[config.mk]
export PLATFORM = ihp-sg13g2
export DESIGN_NAME = keypad_scan_fifo_flat
export DESIGN_NICKNAME = d
export VERILOG_FILES = /design/src/rtl/keypad_scan_fifo_if.sv /design/src/rtl/keypad_scan_fifo.sv /design/src/flat_wrapper.sv
export SDC_FILE = /design/constraint.sdc
export NUM_CORES = 1
export LEC_CHECK = 0
export BUFFER_PORTS_ARGS = -buffer_cell sg13g2_buf_2
export CAP_MARGIN = 0
export CORE_ASPECT_RATIO = 0.9
export CORE_UTILIZATION = 55
export CTS_BUF_LIST = sg13g2_buf_4
export CTS_CLUSTER_DIAMETER = 50
export DETAILED_ROUTE_END_ITERATION = 7
export PLACE_DENSITY = 0.84
export SLEW_MARGIN = 0
export SYNTH_ARGS = -nofsm -noshare
export SYNTH_HDL_FRONTEND = slang
export SYNTH_SLANG_ARGS = --single-unit
[constraint.sdc]
create_clock -name clk -period 1.8 [get_ports clk]
set_clock_uncertainty 0.2 [all_clocks]
set_input_delay 0.36 -clock clk [delete_from_list [all_inputs] [get_ports clk]]
set_output_delay 0.36 -clock clk [all_outputs]
set_load 0.02 [all_outputs]
[src/rtl/keypad_scan_fifo_if.sv]
// CPU-side port of the keypad block: mode select, ack level and the 16-bit read word.
interface keypad_scan_fifo_if;
   logic        statusordata;
   logic        ack;
   logic [15:0] keyout;

   modport master (
      output statusordata,
      output ack,
      input  keyout
   );

   modport slave (
      input  statusordata,
      input  ack,
      output keyout
   );
endinterface

[src/rtl/keypad_scan_fifo.sv]
// 4x4 matrix keypad scanner with press/release debounce and a key-code FIFO read by the CPU.
module keypad_scan_fifo #(
   parameter int unsigned SCAN_DIV   = 1000,
   parameter int unsigned DEB_CYCLES = 50000,
   parameter int unsigned FIFO_DEPTH = 4
) (
   input  logic                clk,
   input  logic                rst_n,
   output logic [3:0]          rowwrite,
   input  logic [3:0]          colread,
   keypad_scan_fifo_if.slave   bus
);

   localparam int unsigned ScanW = $clog2(SCAN_DIV + 1);
   localparam int unsigned DebW  = $clog2(DEB_CYCLES + 1);
   localparam int unsigned AddrW = $clog2(FIFO_DEPTH);

   typedef enum logic [1:0] {StScan, StDebounce, StPush, StRelease} state_e;

   state_e           state_q, state_d;
   logic [1:0]       row_q, row_d;
   logic [ScanW-1:0] scan_cnt_q, scan_cnt_d;
   logic [DebW-1:0]  deb_cnt_q, deb_cnt_d;
   logic [3:0]       code_q, code_d;
   logic [3:0]       pat_q, pat_d;
   logic             push;

   logic [3:0]       mem [FIFO_DEPTH];
   logic [AddrW-1:0] rd_ptr_q, wr_ptr_q;
   logic [AddrW:0]   count_q;
   logic             overflow_q, ack_d_q;
   logic             full, not_empty, pop_req, do_pop, do_write, drop;

   logic       col_valid;
   logic [1:0] col_idx;

   // Exactly one low column counts as a key; anything else is "no key".
   always_comb begin
      col_valid = 1'b1;
      col_idx   = 2'd0;
      case (colread)
         4'b1110: col_idx = 2'd0;
         4'b1101: col_idx = 2'd1;
         4'b1011: col_idx = 2'd2;
         4'b0111: col_idx = 2'd3;
         default: col_valid = 1'b0;
      endcase
   end

   always_ff @(posedge clk) begin
      if (!rst_n) begin
         state_q    <= StScan;
         row_q      <= 2'd0;
         scan_cnt_q <= '0;
         deb_cnt_q  <= '0;
         code_q     <= 4'd0;
         pat_q      <= 4'hF;
      end else begin
         state_q    <= state_d;
         row_q      <= row_d;
         scan_cnt_q <= scan_cnt_d;
         deb_cnt_q  <= deb_cnt_d;
         code_q     <= code_d;
         pat_q      <= pat_d;
      end
   end

   always_comb begin
      state_d    = state_q;
      row_d      = row_q;
      scan_cnt_d = scan_cnt_q;
      deb_cnt_d  = deb_cnt_q;
      code_d     = code_q;
      pat_d      = pat_q;
      unique case (state_q)
         StScan: begin
            if (scan_cnt_q == ScanW'(SCAN_DIV - 1)) begin
               scan_cnt_d = '0;
               if (col_valid) begin
                  state_d   = StDebounce;
                  deb_cnt_d = '0;
                  code_d    = {row_q, col_idx};
                  pat_d     = colread;
               end else begin
                  row_d = row_q + 2'd1;
               end
            end else begin
               scan_cnt_d = scan_cnt_q + ScanW'(1);
            end
         end
         StDebounce: begin
            if (colread != pat_q) begin
               state_d    = StScan;
               row_d      = row_q + 2'd1;
               scan_cnt_d = '0;
            end else if (deb_cnt_q == DebW'(DEB_CYCLES - 1)) begin
               state_d = StPush;
            end else begin
               deb_cnt_d = deb_cnt_q + DebW'(1);
            end
         end
         StPush: begin
            state_d   = StRelease;
            deb_cnt_d = '0;
         end
         StRelease: begin
            if (colread != 4'hF) begin
               deb_cnt_d = '0;
            end else if (deb_cnt_q == DebW'(DEB_CYCLES - 1)) begin
               state_d    = StScan;
               row_d      = row_q + 2'd1;
               scan_cnt_d = '0;
            end else begin
               deb_cnt_d = deb_cnt_q + DebW'(1);
            end
         end
         default: state_d = StScan;
      endcase
   end

   always_comb begin
      rowwrite = ~(4'b0001 << row_q);
      push     = (state_q == StPush);
   end

   assign full      = (count_q == (AddrW + 1)'(FIFO_DEPTH));
   assign not_empty = (count_q != '0);
   assign pop_req   = bus.ack & ~ack_d_q;
   assign do_pop    = pop_req & not_empty;
   // A pop in the same cycle frees a slot, so a push into a full FIFO is accepted then.
   assign do_write  = push & (~full | do_pop);
   assign drop      = push & full & ~do_pop;

   always_ff @(posedge clk) begin
      if (!rst_n) begin
         rd_ptr_q   <= '0;
         wr_ptr_q   <= '0;
         count_q    <= '0;
         overflow_q <= 1'b0;
         ack_d_q    <= 1'b0;
      end else begin
         ack_d_q <= bus.ack;
         if (do_write) wr_ptr_q <= wr_ptr_q + AddrW'(1);
         if (do_pop)   rd_ptr_q <= rd_ptr_q + AddrW'(1);
         if (do_write && !do_pop) begin
            count_q <= count_q + (AddrW + 1)'(1);
         end else if (!do_write && do_pop) begin
            count_q <= count_q - (AddrW + 1)'(1);
         end
         if (drop) begin
            overflow_q <= 1'b1;
         end else if (do_pop) begin
            overflow_q <= 1'b0;
         end
      end
   end

   always_ff @(posedge clk) begin
      if (rst_n && do_write) mem[wr_ptr_q] <= code_q;
   end

   always_comb begin
      if (bus.statusordata) begin
         bus.keyout = {13'b0, overflow_q, full, not_empty};
      end else if (not_empty) begin
         bus.keyout = {12'b0, mem[rd_ptr_q]};
      end else begin
         bus.keyout = 16'h0000;
      end
   end

endmodule

[src/flat_wrapper.sv]
// flat-port wrapper written by rule: the top's interface ports become plain ports
module keypad_scan_fifo_flat 
#(
   parameter int unsigned SCAN_DIV   = 1000,
   parameter int unsigned DEB_CYCLES = 50000,
   parameter int unsigned FIFO_DEPTH = 4
)
  (clk, rst_n, rowwrite, colread, bus_statusordata, bus_ack, bus_keyout);
  keypad_scan_fifo_if bus_i ();
  input  logic clk;
  input  logic rst_n;
  output logic [3:0] rowwrite;
  input  logic [3:0] colread;
  input wire logic [$bits(bus_i.statusordata)-1:0] bus_statusordata;
  input wire logic [$bits(bus_i.ack)-1:0] bus_ack;
  output wire logic [$bits(bus_i.keyout)-1:0] bus_keyout;
  assign bus_i.statusordata = bus_statusordata;
  assign bus_i.ack = bus_ack;
  assign bus_keyout = bus_i.keyout;
  keypad_scan_fifo #(.SCAN_DIV(SCAN_DIV), .DEB_CYCLES(DEB_CYCLES), .FIFO_DEPTH(FIFO_DEPTH)) u_core (.clk(clk), .rst_n(rst_n), .rowwrite(rowwrite), .colread(colread), .bus(bus_i));
endmodule
[ihp-sg13g2_excerpts/config.mk]
# From ihp-sg13g2/config.mk (excerpt)
# A value set with ?= is a default, which the design's own settings replace.
export DONT_USE_CELLS += \
sg13g2_lgcp_1 \
sg13g2_sighold \
sg13g2_slgcp_1 \
sg13g2_dfrbp_2
export IO_PLACER_V ?= Metal2
export IO_PLACER_H ?= Metal3
export CORE_MARGIN ?= 17.5
export PLACE_DENSITY ?= 0.65
export MIN_ROUTING_LAYER    ?= Metal2
export MAX_ROUTING_LAYER    ?= Metal5
[ihp-sg13g2_excerpts/tech.lef]
# From ihp-sg13g2/lef/sg13g2_tech.lef (excerpt)
LAYER Metal1
  TYPE ROUTING ;
  DIRECTION HORIZONTAL ;
  PITCH 0.42 ;
  WIDTH 0.16 ;
END Metal1
LAYER Metal2
  TYPE ROUTING ;
  DIRECTION VERTICAL ;
  PITCH 0.48 ;
  WIDTH 0.20 ;
END Metal2
LAYER Metal3
  TYPE ROUTING ;
  DIRECTION HORIZONTAL ;
  PITCH 0.42 ;
  WIDTH 0.20 ;
END Metal3
LAYER Metal4
  TYPE ROUTING ;
  DIRECTION VERTICAL ;
  PITCH 0.48 ;
  WIDTH 0.20 ;
END Metal4
LAYER Metal5
  TYPE ROUTING ;
  DIRECTION HORIZONTAL ;
  PITCH 0.42 ;
  WIDTH 0.20 ;
END Metal5
# From ihp-sg13g2/lef/sg13g2_stdcell.lef (excerpt)
SITE CoreSite
  CLASS CORE ;
  SIZE 0.48 BY 3.78 ;
END CoreSite
[ihp-sg13g2_excerpts/setRC.tcl]
# From ihp-sg13g2/setRC.tcl (excerpt)
# kohm/um and pF/um, for estimates until the routed wires are extracted.
set_layer_rc -layer Metal2 -resistance 2.53519E-03 -capacitance 1.69121E-04
set_layer_rc -layer Metal3 -resistance 1.54329E-03 -capacitance 1.82832E-04
set_layer_rc -layer Metal4 -resistance 6.31424E-04 -capacitance 1.66454E-04
set_layer_rc -layer Metal5 -resistance 6.84051E-04 -capacitance 8.57431E-05
set_wire_rc -signal -resistance 2.07259E-03 -capacitance 1.73072E-04
set_wire_rc -clock -resistance 2.48603E-03 -capacitance 1.44812E-04
[ihp-sg13g2_excerpts/cells.lib]
/* Excerpt of the cell library that the flow read, with its values unchanged. It holds, for a
   selection of cell families, the type with the most instances after synthesis of the first run.
   Some cells of the worst setup path after synthesis of the first run are included. Some of that
   path's arcs have their delay table, with only the index points near the path's slews and loads.
   Further tables are examples, with their first few index points only. Everything else is left out.
   */
/* ihp-sg13g2/lib/sg13g2_stdcell_typ_1p20V_25C.lib */
library (sg13g2_stdcell_typ_1p20V_25C) {
  delay_model : table_lookup;
  capacitive_load_unit (1,pf);
  leakage_power_unit : "1pW";
  time_unit : "1ns";
  voltage_unit : "1V";
  nom_temperature : 25;
  nom_voltage : 1.2;
  operating_conditions (sg13g2_stdcell_typ_1p20V_25C) {
    process : 1;
    temperature : 25;
    voltage : 1.2;
  }
  lu_table_template (TIMING_DELAY_7x7ds1) {
    variable_1 : input_net_transition;
    variable_2 : total_output_net_capacitance;
  }
  power_lut_template (passive_POWER_7x1ds1) {
    variable_1 : input_transition_time;
  }
  cell (sg13g2_a21oi_1) {
    area : 9.072;
    cell_leakage_power : 114.477;
    pin (Y) {
      direction : "output";
      function : "!((A1*A2)+B1)";
      timing () {
        related_pin : "A2";
        timing_sense : negative_unate;
        timing_type : combinational;
        cell_rise (TIMING_DELAY_7x7ds1) {
          index_1 ("0.0186, 0.0966, 0.174");
          index_2 ("0.001, 0.0234");
          values ( \
            "0.0549455, 0.186451", \
            "0.0831245, 0.219637", \
            "0.100136, 0.247476" \
          );
        }
      }
    }
    pin (A1) {
      direction : "input";
      capacitance : 0.00301392;
      rise_capacitance : 0.00298592;
      fall_capacitance : 0.00304192;
    }
    pin (A2) {
      direction : "input";
      capacitance : 0.00304949;
      rise_capacitance : 0.00309582;
      fall_capacitance : 0.00300316;
    }
    pin (B1) {
      direction : "input";
      capacitance : 0.00287829;
      rise_capacitance : 0.0029488;
      fall_capacitance : 0.00280779;
    }
  }
  cell (sg13g2_buf_8) {
    area : 23.5872;
    pin (X) {
      direction : "output";
      function : "A";
      timing () {
        related_pin : "A";
        timing_sense : positive_unate;
        timing_type : combinational;
        cell_rise (TIMING_DELAY_7x7ds1) {
          index_1 ("0.0186, 0.0966");
          index_2 ("0.001, 0.1872");
          values ( \
            "0.0558704, 0.128711", \
            "0.0936785, 0.167695" \
          );
        }
      }
    }
    pin (A) {
      direction : "input";
      capacitance : 0.00856578;
      rise_capacitance : 0.00870885;
      fall_capacitance : 0.00842272;
    }
  }
  cell (sg13g2_dfrbpq_1) {
    area : 48.9888;
    cell_leakage_power : 510.516;
    pin (Q) {
      direction : "output";
      function : "IQ";
    }
    pin (CLK) {
      direction : "input";
      capacitance : 0.00276968;
      rise_capacitance : 0.00296935;
      fall_capacitance : 0.00253673;
      internal_power () {
        rise_power (passive_POWER_7x1ds1) {
          index_1 ("0.0186, 0.0966");
          values ( \
            "0.0110468, 0.0106605" \
          );
        }
      }
    }
    pin (D) {
      direction : "input";
      capacitance : 0.00141962;
      rise_capacitance : 0.00140953;
      fall_capacitance : 0.00142972;
    }
    pin (RESET_B) {
      direction : "input";
      capacitance : 0.00508666;
      rise_capacitance : 0.00509659;
      fall_capacitance : 0.00507838;
    }
    ff (IQ,IQN) {
      clear : "RESET_B'";
      clocked_on : "CLK";
      next_state : "D";
    }
  }
  cell (sg13g2_nand3_1) {
    area : 9.072;
    pin (Y) {
      direction : "output";
      function : "!(A*B*C)";
      timing () {
        related_pin : "C";
        timing_sense : negative_unate;
        timing_type : combinational;
        cell_fall (TIMING_DELAY_7x7ds1) {
          index_1 ("0.0186, 0.0966, 0.174");
          index_2 ("0.001, 0.0234");
          values ( \
            "0.0571511, 0.192513", \
            "0.0828929, 0.223763", \
            "0.099889, 0.250183" \
          );
        }
      }
    }
    pin (A) {
      direction : "input";
      capacitance : 0.00287977;
      rise_capacitance : 0.00291574;
      fall_capacitance : 0.0028438;
    }
    pin (B) {
      direction : "input";
      capacitance : 0.00300949;
      rise_capacitance : 0.00311491;
      fall_capacitance : 0.00290407;
    }
    pin (C) {
      direction : "input";
      capacitance : 0.00297917;
      rise_capacitance : 0.00310025;
      fall_capacitance : 0.00285809;
    }
  }
  cell (sg13g2_nor2_1) {
    area : 7.2576;
    cell_leakage_power : 82.9235;
    pin (Y) {
      direction : "output";
      function : "!(A+B)";
    }
    pin (A) {
      direction : "input";
      capacitance : 0.00304068;
      rise_capacitance : 0.00301218;
      fall_capacitance : 0.00306918;
    }
    pin (B) {
      direction : "input";
      capacitance : 0.00291906;
      rise_capacitance : 0.00299277;
      fall_capacitance : 0.00284534;
    }
  }
  cell (sg13g2_or2_1) {
    area : 9.072;
    pin (X) {
      direction : "output";
      function : "(A+B)";
      timing () {
        related_pin : "B";
        timing_sense : positive_unate;
        timing_type : combinational;
        cell_fall (TIMING_DELAY_7x7ds1) {
          index_1 ("0.0186, 0.0966");
          index_2 ("0.001, 0.0234, 0.039");
          values ( \
            "0.0860163, 0.150795, 0.186651", \
            "0.117977, 0.183621, 0.219802" \
          );
        }
      }
    }
    pin (A) {
      direction : "input";
      capacitance : 0.00246875;
      rise_capacitance : 0.0024593;
      fall_capacitance : 0.00247819;
    }
    pin (B) {
      direction : "input";
      capacitance : 0.00229712;
      rise_capacitance : 0.00234896;
      fall_capacitance : 0.00224527;
    }
  }
}
**Yosys cells after proc, flatten, opt, wreduce, memory -nomap -nowiden**

Memory sizes are Yosys's and may differ from the RTL's. A register that Yosys moved wholly into a read port is not among the register bits.
Index checks and enable logic that the tools add are counted.

- Add/subtract/negate cells: 7
- Multiply operators: 0
- Div/mod/pow operators: 0
- Magnitude comparators: 0
- Equality and inequality tests: 20
- Shift-type cells: 1
- Mux-type cells: 36
- Bitwise logic cells: 10
- Reductions and logical operators: 16

Operator list:

| cell | count |
|---|---|
| 16-bit two-way mux | 6 |
| 16-bit one-hot mux with 4 select lines | 1 |
| 10-bit two-way mux | 4 |
| 10-bit one-hot mux with 3 select lines | 1 |
| 2-bit two-way mux | 13 |
| 16-bit by 1-bit adder with 16-bit output (second input constant) | 1 |
| 16-bit == test (second input constant) | 1 |
| 4-bit == test (second input constant) | 3 |
| 2-bit one-hot mux with 3 select lines | 2 |
| 10-bit by 1-bit adder with 10-bit output (second input constant) | 1 |
| 10-bit == test (second input constant) | 1 |
| 2-bit by 1-bit != test with 1-bit output (second input constant) | 4 |
| 2-bit one-hot mux with 4 select lines | 1 |
| 2-bit by 1-bit adder with 2-bit output (second input constant) | 3 |
| 3-bit two-way mux | 2 |
| 2-bit != test (second input constant) | 3 |
| 3-bit AND reduction | 2 |
| 6-bit AND reduction | 1 |
| 3-bit nonzero test | 2 |
| 1-bit AND | 5 |
| 1-bit two-way mux | 5 |
| 5-bit AND reduction | 1 |
| 2-bit == test (second input constant) | 2 |
| 4-bit by 3-bit == test with 1-bit output (second input constant) | 1 |
| other kinds (18) | 24 |

- Register bits: 47
- Bits in latches: 0
- RAM bits: 16
- Memory bits (read-only): 0
- Input port bits: 8
- Word-level logic and storage cells: 102
- Memories: 1

Memory list:

| memory | words | width | read ports | clocked after memory_dff | wr ports | RTL line | text |
|---|---|---|---|---|---|---|---|
| u_core.mem | 4 | 4 | 1 | 1 | 1 | keypad_scan_fifo.sv:28 | `logic [3:0] mem [FIFO_DEPTH];` |

**Longest topological paths before layout**

Gate-level depths: netlist of the first run.

- Word-level depth: 9
- Depth in mapped cells: 9
- Depth with buffers taken out: 6

**Worst setup path before layout of the first run**

Ideal clock, no wire load.

- Path kind: input -> register
- Start: input colread[2]
- End: register u_core.scan_cnt_q[6]
- Arrival time: 1.331 ns
- Data required time: 1.473 ns
- Setup slack: 0.142 ns
- Stages on the path: 8
- Cell sequence: buf_8 nand4_1 or2_1 or4_1 a221oi_1 buf_4 nand3_1 a21oi_1

- Cells in the longest elaborated chain, start to end: 3

Ends and longest elaborated chain:

| item | RTL line | text |
|---|---|---|
| from (decl) | flat_wrapper.sv:13 | `input logic [3:0] colread;` |
| 4-bit != test, on equally long branches | keypad_scan_fifo.sv:107, keypad_scan_fifo.sv:92 |  |
| 2-bit != test (no source line) / 2-bit by 1-bit != test with 1-bit output (equally long branches) | - |  |
| 4-bit AND reduction (no source line) (*) | - |  |
| to (signal assigned) | keypad_scan_fifo.sv:61 | `scan_cnt_q <= scan_cnt_d;` |
| to (decl) | keypad_scan_fifo.sv:22 | `logic [ScanW-1:0] scan_cnt_q, scan_cnt_d;` |

Every way passes the cells marked *; elsewhere a longest branch is shown, timed or not.
A chain may end at the register's enable or synchronous reset.

**Final worst setup path of the first run**

- Start: register u_core.scan_cnt_q[5]
- End: register u_core.deb_cnt_q[11]

- Cells in the longest elaborated chain, start to end: 3

Ends and longest elaborated chain:

| item | RTL line | text |
|---|---|---|
| 10-bit == test | keypad_scan_fifo.sv:77 | `if (scan_cnt_q == ScanW'(SCAN_DIV - 1)) begin` |
| 2-bit by 1-bit != test with 1-bit output (no source line) | - |  |
| 3-bit AND reduction (no source line) | - |  |
| to (signal assigned) | keypad_scan_fifo.sv:62 | `deb_cnt_q <= deb_cnt_d;` |
| to (decl) | keypad_scan_fifo.sv:23 | `logic [DebW-1:0] deb_cnt_q, deb_cnt_d;` |

Every way passes these cells.

**Cells and area after synthesis of the first run, for the excerpt's cell types**

Cells by type:

| cell | count | area of all instances (sq um) |
|---|---|---|
| dfrbpq_1 | 65 | 3184.3 |
| a21oi_1 | 38 | 344.7 |
| nor2_1 | 30 | 217.7 |
| nand3_1 | 17 | 154.2 |
| buf_8 | 9 | 212.3 |
| or2_1 | 4 | 36.3 |
| other types (30) | 257 | 2868.5 |
| total | 420 | 7018.0 |

**Cell delays on the worst setup path before layout of the first run**

Ideal clock, no wire load.

- Path kind: input -> register
- Input arrival: 0.3600 ns

Arc by arc:

| cell | arc | edge in and out | input transition (ns) | output load (pF) | arc delay (ns) |
|---|---|---|---|---|---|
| buf_8 | A to X | rise to rise | 0.0000 | 0.0278 | 0.0573 |
| nand4_1 | D to Y | rise to fall | 0.0265 | 0.0022 | 0.0955 |
| or2_1 | B to X | fall to fall | 0.0654 | 0.0078 | 0.1251 |
| or4_1 | A to X | fall to fall | 0.0426 | 0.0118 | 0.2364 |
| a221oi_1 | A2 to Y | fall to rise | 0.0706 | 0.0039 | 0.1644 |
| buf_4 | A to X | rise to rise | 0.1192 | 0.0257 | 0.1418 |
| nand3_1 | C to Y | rise to fall | 0.0464 | 0.0030 | 0.0786 |
| a21oi_1 | A2 to Y | fall to rise | 0.0599 | 0.0014 | 0.0723 |

- Arrival time: 1.3314 ns
- Data required time: 1.4731 ns
- Setup slack: 0.1417 ns

==> impl_metrics.ini, run 1 <==
[outcome]
status = finished, violations left
failed_checks = fanout limit

[finish]
multi_input_area_mm2 = 0.00310
layoutNonFillerInstCount = 536
nets = 531
fill_cells = 587
syn2layout_area_growth_pct = 10.8
finalInstanceArea_mm2 = 0.00777
seqCellArea_mm2 = 0.00318
drive_gt1_share_pct = 8.77
diodes = 0

[worst_setup_path]
critPathKind = reg -> reg
cp.required_ns = 1.77
crit_fanout = 6
startpoint_type = flop
crit_start = u_core.scan_cnt_q[5]$_SDFFE_PN0P_
end_kind = flop
cp.arrival_ns = 1.66
r2r_start = u_core.scan_cnt_q[5]$_SDFFE_PN0P_

[clocking]
htree_levels = 4
clock-sinks = 65
cts_tree = built
clk_latency_ns = 0.29
numCtsBuffers = 17
clock_tree.root_cell = buf_4
cts.path.max_buffers = 2
clkSlewWorstSetupHoldPaths_ns = 0.04

[yosys]
ys_types = 36
synth.area.top_cells = dfrbpq_1, mux2_1, a21oi_1
synth_top_cell_by_area = dfrbpq_1
synth_common_cells = dfrbpq_1, a21oi_1, nor2_1
ys_seq_elements = 65
synth-main-ff-cell = dfrbpq_1
yosysSeqAreaShare_pct = 45.4
yosysWarnings = 1
yosysMostFrequentCell = dfrbpq_1
netlist_area_mm2 = 0.00702
synthCells = 420
synth_area_per_cell_um2 = 16.7
synth_top_area_share_pct = 45.4

[timing]
finalHoldViolations = 0
drv_fanout = 1
setup_violations = 0
slew_viol_final = 0
slew-limit-headroom_pct = 86.5
max_clock_freq_mhz = 592
worst_pin_slew_ns = 0.338
min_period_over_period_pct = 93.9
finalCriticalPeriod_ns = 1.69

[routing]
via_per_inst = 5.91
ant_nets = 0
vias = 3167
wl_per_cell_um = 20.5
drc_errors = 0
drt_wl_total_um = 11000
dr.pass1.iters = 4
drt_iter0_markers = 305

[power]
power.leakage_nw = 307
switching_power_mw = 0.431
power_frac_seq_pct = 70.3
swShare_pct = 15.6
powerDensity_mw_per_mm2 = 356
ir_worst_vdd_v = 0.00501
pwr-share-clk_pct = 26.5
comb_power_share_pct = 3.2
p_int_mw = 2.33

[die]
die_x_um = 154
die_area_mm2 = 0.0219
die_h_um = 142
rows = 27
io_pins = 28
taps = 0
coreArea_mm2 = 0.0121
start_util_pct = 58.0

[grt]
antenna_found_initial = 0
grt_pass1_vias = 3135
use_metal2_pct = 19.6
grt.busiest_layer = Metal2
grt_pass1_wl_um = 18100
use_metal3_pct = 10.3
track_usage_pct = 7.22
overflow = 0
grt_max_degree = 17
use_metal4_pct = 0.278

[place]
dp.cells = 500
place.gp.congestion = 0.473
place_hpwl_um = 8430
dpl_cell_area_mm2 = 0.00740
portBuffers = 15

[hold_path]
hold_class = in -> reg
hold_start = bus_ack

[job]
max-cap-violations = 0
==> cells in the final DEF (no fill, tap or decap), drive strengths merged <==
master	n
dfrbpq	65
o21ai	24
nand2b	6
and3	2
and2	15
mux4	4
or4	2
nand2	26
tielo	12
nor2	31
xnor2	11
inv	40
or3	3
buf	73
or2	4
tiehi	65
xor2	4
nand4	21
a221oi	7
nor4	5
nor2b	6
a21o	9
a22oi	3
nor3	9
and4	5
nand3	17
a21oi	41
mux2	26
==> path summary, 6_finish.rpt <==
kind / end / slack (ns) / cells past startpoint
worst max-delay path: u_core.deb_cnt_q[11]$_SDFFE_PN0P_ / 0.11 / 9
worst min-delay path: u_core.ack_d_q$_SDFF_PN0_ / 0.04 / 2
worst max register to register: u_core.deb_cnt_q[11]$_SDFFE_PN0P_ / 0.11 / 9
worst min register to register: u_core.deb_cnt_q[1]$_SDFFE_PN0P_ / 0.10 / 2
==> metrics by stage <==
step / util (%) / TNS, ns / setup WS [ns] / hold WS, ns / total power [mW]
global route: 64.3 / -0.00128 / -0.00128 / 0.00681 / 2.86
global placement: 61.2 / -0.0479 / -0.0126 / 0.0944 / 2.05
floorplan: - / 0 / 0.142 / 0.0732 / 2.05
CTS: 63.9 / 0 / 0.0767 / 0.0258 / 2.77
detailed placement: 61.2 / -0.629 / -0.111 / 0.0926 / 2.05
finish: 64.3 / 0 / 0.109 / 0.0363 / 2.77
==> final cells by class <==
type / instances / area share (%)
clock inverter: 15 / 1.05
multi-input combinational: 281 / 39.9
timing repair buffer: 56 / 6.02
clock buffer: 17 / 3.17
inverter: 25 / 1.75
tie: 77 / 7.19
sequential: 65 / 41.0
==> per-layer routing <==
layer   share of wire [%]  wire (µm)  vias up
Metal4                4.8        521        2
Metal5              0.018          2        -
Metal2                 54       5910     1415
Metal1                  -          -     1647
Metal3                 41       4530      103
==> state kept, by name, indices dropped and copies added (netlist names), named ones only <==
register           cells
u_core.row_q           2
u_core.state_q         2
u_core.mem            16
u_core.overflow_q      1
u_core.pat_q           4
u_core.code_q          4
u_core.rd_ptr_q        2
u_core.wr_ptr_q        2
u_core.deb_cnt_q      16
u_core.scan_cnt_q     10
u_core.ack_d_q         1
u_core.count_q         3
==> cell families (layout without fill, tap and decap cells) <==
family / Yosys count / after routing / synth area share (%)
simple gates: 152 / 152 / 19.9
buf+inv: 72 / 113 / 10.4
flops: 65 / 65 / 45.4
compound gates: 84 / 84 / 12.2
other cells: 2 / 77 / 0.207
xor+xnor: 15 / 15 / 3.10
mux: 30 / 30 / 8.89
==> power by group through the flow <==
stage               Clock (mW)  Combinational, mW  Sequential, mW
floorplan                    0             0.0789            1.97
global placement             0             0.0794            1.97
detailed placement           0             0.0820            1.97
CTS                      0.745             0.0827            1.95
global route             0.821             0.0991            1.94
finish                   0.732             0.0881            1.95
==> timing repair <==
| action | 4_1_cts | 5_1_grt |
|---|---|---|
| setup buffers | 0 | 4 |
| hold buffers | 0 | 0 |
| endpoints found under the setup margin | 0 | 10 |
| hold endpoints to repair | 0 | 0 |
| resized for setup | 0 | 1 |
==> worst max-delay path: stages, from the launching register on <==
cell and delay, ns:
dfrbpq_1 0.23, nand4_1 0.16, buf_1 0.13, nor4_2 0.13, o21ai_1 0.10, o21ai_1 0.11
buf_2 0.13, buf_1 0.15, a21oi_1 0.10, mux2_1 0.13
Note: power is estimated with default switching activity, not from simulation.
==> run 2: changes to the inputs <==
Settings changed: BUFFER_PORTS_ARGS -buffer_cell sg13g2_buf_2 to unset, CORE_UTILIZATION 55 to 40, DONT_BUFFER_PORTS set to 1, PLACE_DENSITY 0.84 to 0.65.
==> run 2 against run 1 <==
  * The flow still finishes with violations (fanout limit)
  * Routed wire length up 4.6%
  * Hold slack worse by 0.019 ns
  * Clock-buffer cell count unchanged
  * Sequential cell count unchanged
  * Via count down 5.5%
  * Highest routed layer unchanged
  * Clock power up 2%
  * Total power about the same
  * Fmax down 0.59%
  * Critical path type unchanged
  * First-iteration DRC count down 52%
==> impl_metrics.ini, run 2 (synthesis gave the netlist of run 1 again) <==
[finish]
layoutNonFillerInstCount = 517
nets = 512
fill_cells = 1029
finalInstanceArea_mm2 = 0.00764
diodes = 0
drive_gt1_share_pct = 6.00
final_cell_mix = dfrbpq_1, tiehi, inv_1
syn2layout_area_growth_pct = 8.79
seqCellArea_mm2 = 0.00318
reg_top3 = u_core.deb_cnt_q (16), u_core.mem (16), u_core.scan_cnt_q (10)
multi_input_area_mm2 = 0.00310

[die]
die_h_um = 161
rows = 32
coreArea_mm2 = 0.0168
die_area_mm2 = 0.0281
start_util_pct = 41.7
die_x_um = 175
taps = 0
io_pins = 28

[worst_setup_path]
cp_cell_sequence = nand4_1, buf_2, buf_1, or4_1, a21oi_2, a21o_2, buf_2, nand3_1, a221oi_1
r2r_cells = 9
crit_fanout = 7
critPathSlowestCell = dfrbpq_1
reg2reg_to = u_core.deb_cnt_q[3]$_SDFFE_PN0P_
path_buf_inv = 3
critPathKind = reg -> reg
cp_top_family = simple AND/OR/NAND/NOR gates
r2r_start = u_core.scan_cnt_q[5]$_SDFFE_PN0P_
cpMostUsedCell = buf_2
max_stage_delay_ns = 0.23
cp.required_ns = 1.74
startpoint_type = flop
reg2reg_slack_ns = 0.1
end_kind = flop
cp.arrival_ns = 1.64

[grt]
overflow = 0
track_usage_pct = 5.63
grt_max_degree = 17
use_metal2_pct = 14.2
grt_pass1_wl_um = 18400
antenna_found_initial = 0
use_metal3_pct = 8.72
use_metal4_pct = 0.259
grt_pass1_vias = 2981
grt.busiest_layer = Metal2

[clocking]
numCtsBuffers = 17
cts_tree = built
clock-sinks = 65
clkSlewWorstSetupHoldPaths_ns = 0.04
clock_tree.root_cell = buf_4
cts.path.max_buffers = 2
htree_levels = 4
clk_latency_ns = 0.28

[routing]
wl_per_cell_um = 22.2
ant_nets = 0
drt_wl_total_um = 11500
dr.pass1.iters = 4
drt_iter0_markers = 146
via_per_inst = 5.79
vias = 2992
drc_errors = 0

[timing]
drv_fanout = 1
max_clock_freq_mhz = 588
finalCriticalPeriod_ns = 1.70
holdWs_ns = 0.0173
min_period_over_period_pct = 94.5
slew_viol_final = 0
finalHoldViolations = 0
setup_violations = 0
worst_pin_slew_ns = 0.344
slew-limit-headroom_pct = 86.3

[hold_path]
hold_depth = 2
hold_start = colread[0]
hold_class = in -> reg
hold_end = u_core.pat_q[0]$_SDFFE_PN1P_

[outcome]
failed_checks = fanout limit
status = finished, violations left

[place]
place_hpwl_um = 8610
dp.cells = 472
portBuffers = 0
place.gp.congestion = 0.481
dpl_cell_area_mm2 = 0.00715

[job]
max-cap-violations = 0

[power]
finalPower_mw = 2.77
power.leakage_nw = 596
ir_worst_vdd_v = 0.00381
powerDensity_mw_per_mm2 = 363
## run 2: changes by cell type in the layout (fill, tap and decap cells not counted)
cell           previous run  this run
buf_1                    33        26
buf_2                    21         6
buf_4                    18        17
buf_8                     1         0
dlygate4sd3_1             0         5
nand2_1                  26        25
nand2_2                   0         1
## run 2: layout make-up
type,count,area share [%]
Inverter,25,1.78
Multi-Input combinational cell,281,40.6
Sequential cell,65,41.7
Clock inverter,15,1.07
Tie cell,77,7.32
Timing Repair Buffer,37,4.25
Clock buffer,17,3.23
## run 2: worst max path at each step
stage / from / end / slack [ns] / depth (start not counted)
finish: u_core.scan_cnt_q[5]$_SDFFE_PN0P_ / u_core.deb_cnt_q[3]$_SDFFE_PN0P_ / 0.1 / 9
floorplan: colread[2] / u_core.scan_cnt_q[6]$_SDFFE_PN0P_ / 0.14 / 8
detailed placement: colread[2] / u_core.scan_cnt_q[8]$_SDFFE_PN0P_ / -0.005 / 7
global placement: colread[2] / u_core.scan_cnt_q[6]$_SDFFE_PN0P_ / 0.04 / 7
global route: u_core.scan_cnt_q[5]$_SDFFE_PN0P_ / u_core.deb_cnt_q[12]$_SDFFE_PN0P_ / -0.03 / 9
CTS: u_core.scan_cnt_q[5]$_SDFFE_PN0P_ / u_core.deb_cnt_q[12]$_SDFFE_PN0P_ / 0.04 / 8
## run 2: repair_timing
action,in CTS,in global routing
hold endpoints to repair,9,1
gates resized for setup,0,4
hold buffers,4,1
setup buffers,0,8
setup endpoints to repair,0,19
## run 2: stage by stage
stage                      TNS, ns  setup WS, ns  utilization, %
after global routing       -0.0811       -0.0251            45.3
after floorplan                  0         0.142               -
after detailed placement  -0.00500      -0.00500            42.5
after CTS                        0        0.0395            44.8
after global placement           0        0.0424            42.5
final                            0        0.0993            45.3
## run 2: per-layer routing
metal	routed length, µm	part of all wire [%]
Metal3	4750	41
Metal4	421	3.7
Metal5	27	0.24
Metal2	6260	55
## run 2: where the power goes
| part | internal (mW) | switching (mW) |
|---|---|---|
| clock | 0.369 | 0.376 |
| combinational | 0.0235 | 0.0534 |
| sequential | 1.94 | 0.00401 |
| total | 2.33 | 0.434 |
==> run 3: changes to the inputs <==
Settings changed: CORE_UTILIZATION 40 to 30, PLACE_DENSITY 0.65 to 0.53.
==> run 3 against run 2 <==
  * The run still ends with fanout limit unresolved
  * Clock-buffer cell count is the same
  * First-iteration DRC count grew 80%
  * Combinational power grew 5.6%
  * Global-route usage shrank 1.0 points
  * Cell area grew 0.40%
  * Critical path depth shrank 2
  * Fmax shrank 0.45%
  * Via count grew 1.5%
  * Core utilization shrank 12 points
  * Total power grew 0.49%
  * Highest routed layer is now Metal4
==> impl_metrics.ini, run 3 (synthesis gave the netlist of run 1 again) <==
[power]
power.leakage_nw = 984
powerDensity_mw_per_mm2 = 363
ir_worst_vdd_v = 0.00226

[die]
start_util_pct = 30.4
rows = 38
taps = 0
die_x_um = 196
coreArea_mm2 = 0.0231
die_area_mm2 = 0.0353
io_pins = 28
die_h_um = 180

[grt]
overflow = 0
antenna_found_initial = 0
grt_pass1_wl_um = 19000
grt_pass1_vias = 3026
grt_max_degree = 17
track_usage_pct = 4.64

[worst_setup_path]
startpoint_type = flop
cp.required_ns = 1.74
crit_fanout = 8
cp.arrival_ns = 1.65
end_kind = flop
critPathKind = reg -> reg

[clocking]
clock_tree.root_cell = buf_4
htree_levels = 4
cts.path.max_buffers = 2
clock-sinks = 65
numCtsBuffers = 17
clk_latency_ns = 0.29
clkSlewWorstSetupHoldPaths_ns = 0.04
cts_tree = built

[finish]
final_cell_mix = dfrbpq_1, tiehi, inv_1
nets = 512
diodes = 0
syn2layout_area_growth_pct = 9.23
layoutNonFillerInstCount = 517
fill_cells = 1529
multi_input_area_mm2 = 0.00310
drive_gt1_share_pct = 5.61
seqCellArea_mm2 = 0.00318
reg_top3 = u_core.deb_cnt_q (16), u_core.mem (16), u_core.scan_cnt_q (10)

[timing]
drv_fanout = 1
max_clock_freq_mhz = 585
finalHoldViolations = 0
finalCriticalPeriod_ns = 1.71
rsz0062_at_grt = false
slew_viol_final = 0
slew-limit-headroom_pct = 86.8
holdWs_ns = 0.0428
worst_pin_slew_ns = 0.330
min_period_over_period_pct = 94.9
setup_violations = 0
tns_ns = 0

[place]
dp.cells = 475
portBuffers = 0
place_hpwl_um = 8560
place.gp.congestion = 0.510

[outcome]
failed_checks = fanout limit
status = finished, violations left

[routing]
drc_errors = 0
via_per_inst = 5.87
vias = 3037
dr.pass1.iters = 4
drt_wl_total_um = 11700
ant_nets = 0
wl_per_cell_um = 22.6
drt_iter0_markers = 263

[job]
max-cap-violations = 0

[hold_path]
hold_class = in -> reg
run 3: cell count changes in the layout (fill, tap and decap cells not counted), sizes merged:
cell / change
buf: -4
dlygate4sd3: +4
run 3: stage by stage:
stage	power (mW)	util (%)	worst slack (ns)	area, µm²
global placement	2.03	31.1	0.0481	7170
CTS	2.80	33.0	0.0848	7620
finish	2.78	33.2	0.0917	7670
floorplan	2.05	-	0.142	7560
global route	2.89	33.2	0.000641	7670
detailed placement	2.03	31.1	0.0259	7170
run 3: cell type report:
cell class              instances  area share (%)
clock buffers                  17            3.22
clock inverters                15            1.07
inverters                      25            1.78
multi-input cells             281            40.4
flip-flops and latches         65            41.5
tie cells                      77            7.29
repair buffers                 37            4.69
run 3: final timing paths:
path	start	slack, ns	to	cells past startpoint
setup / recovery	u_core.scan_cnt_q[0]$_SDFFE_PN0P_	0.09	u_core.deb_cnt_q[3]$_SDFFE_PN0P_	7
hold / removal	rst_n	0.04	u_core.scan_cnt_q[9]$_SDFFE_PN0P_	3
setup reg to reg	u_core.scan_cnt_q[0]$_SDFFE_PN0P_	0.09	u_core.deb_cnt_q[3]$_SDFFE_PN0P_	7
hold reg to reg	u_core.deb_cnt_q[1]$_SDFFE_PN0P_	0.10	u_core.deb_cnt_q[1]$_SDFFE_PN0P_	2
run 3: repair_timing:
action                                  4_1_cts  5_1_grt
resized for setup                             0        2
endpoints found under the setup margin        0        7
setup buffers                                 0        1
hold buffers                                  7        2
endpoints found under the hold margin        10        1
run 3: worst max-delay path: stages (launching register included):
cell and delay [ns]:
dfrbpq_1 0.24, nand2_1 0.15, or4_1 0.27, a21oi_2 0.12, a21o_2 0.19, buf_2 0.15, nand3_1 0.10, a221oi_1 0.14
run 3: report_power, final:
part,switching (mW),total [mW],internal [mW]
logic,0.0533,0.0812,0.0278
registers,0.00395,1.95,1.94
clock network,0.386,0.755,0.369
total,0.443,2.78,2.34
run 3: layer usage:
metal	track usage, %	wire length [µm]	vias up
Metal5	0	0	-
Metal4	0	233	0
Metal3	7.74	5400	39
Metal2	11.2	6050	1395
Metal1	-	-	1603
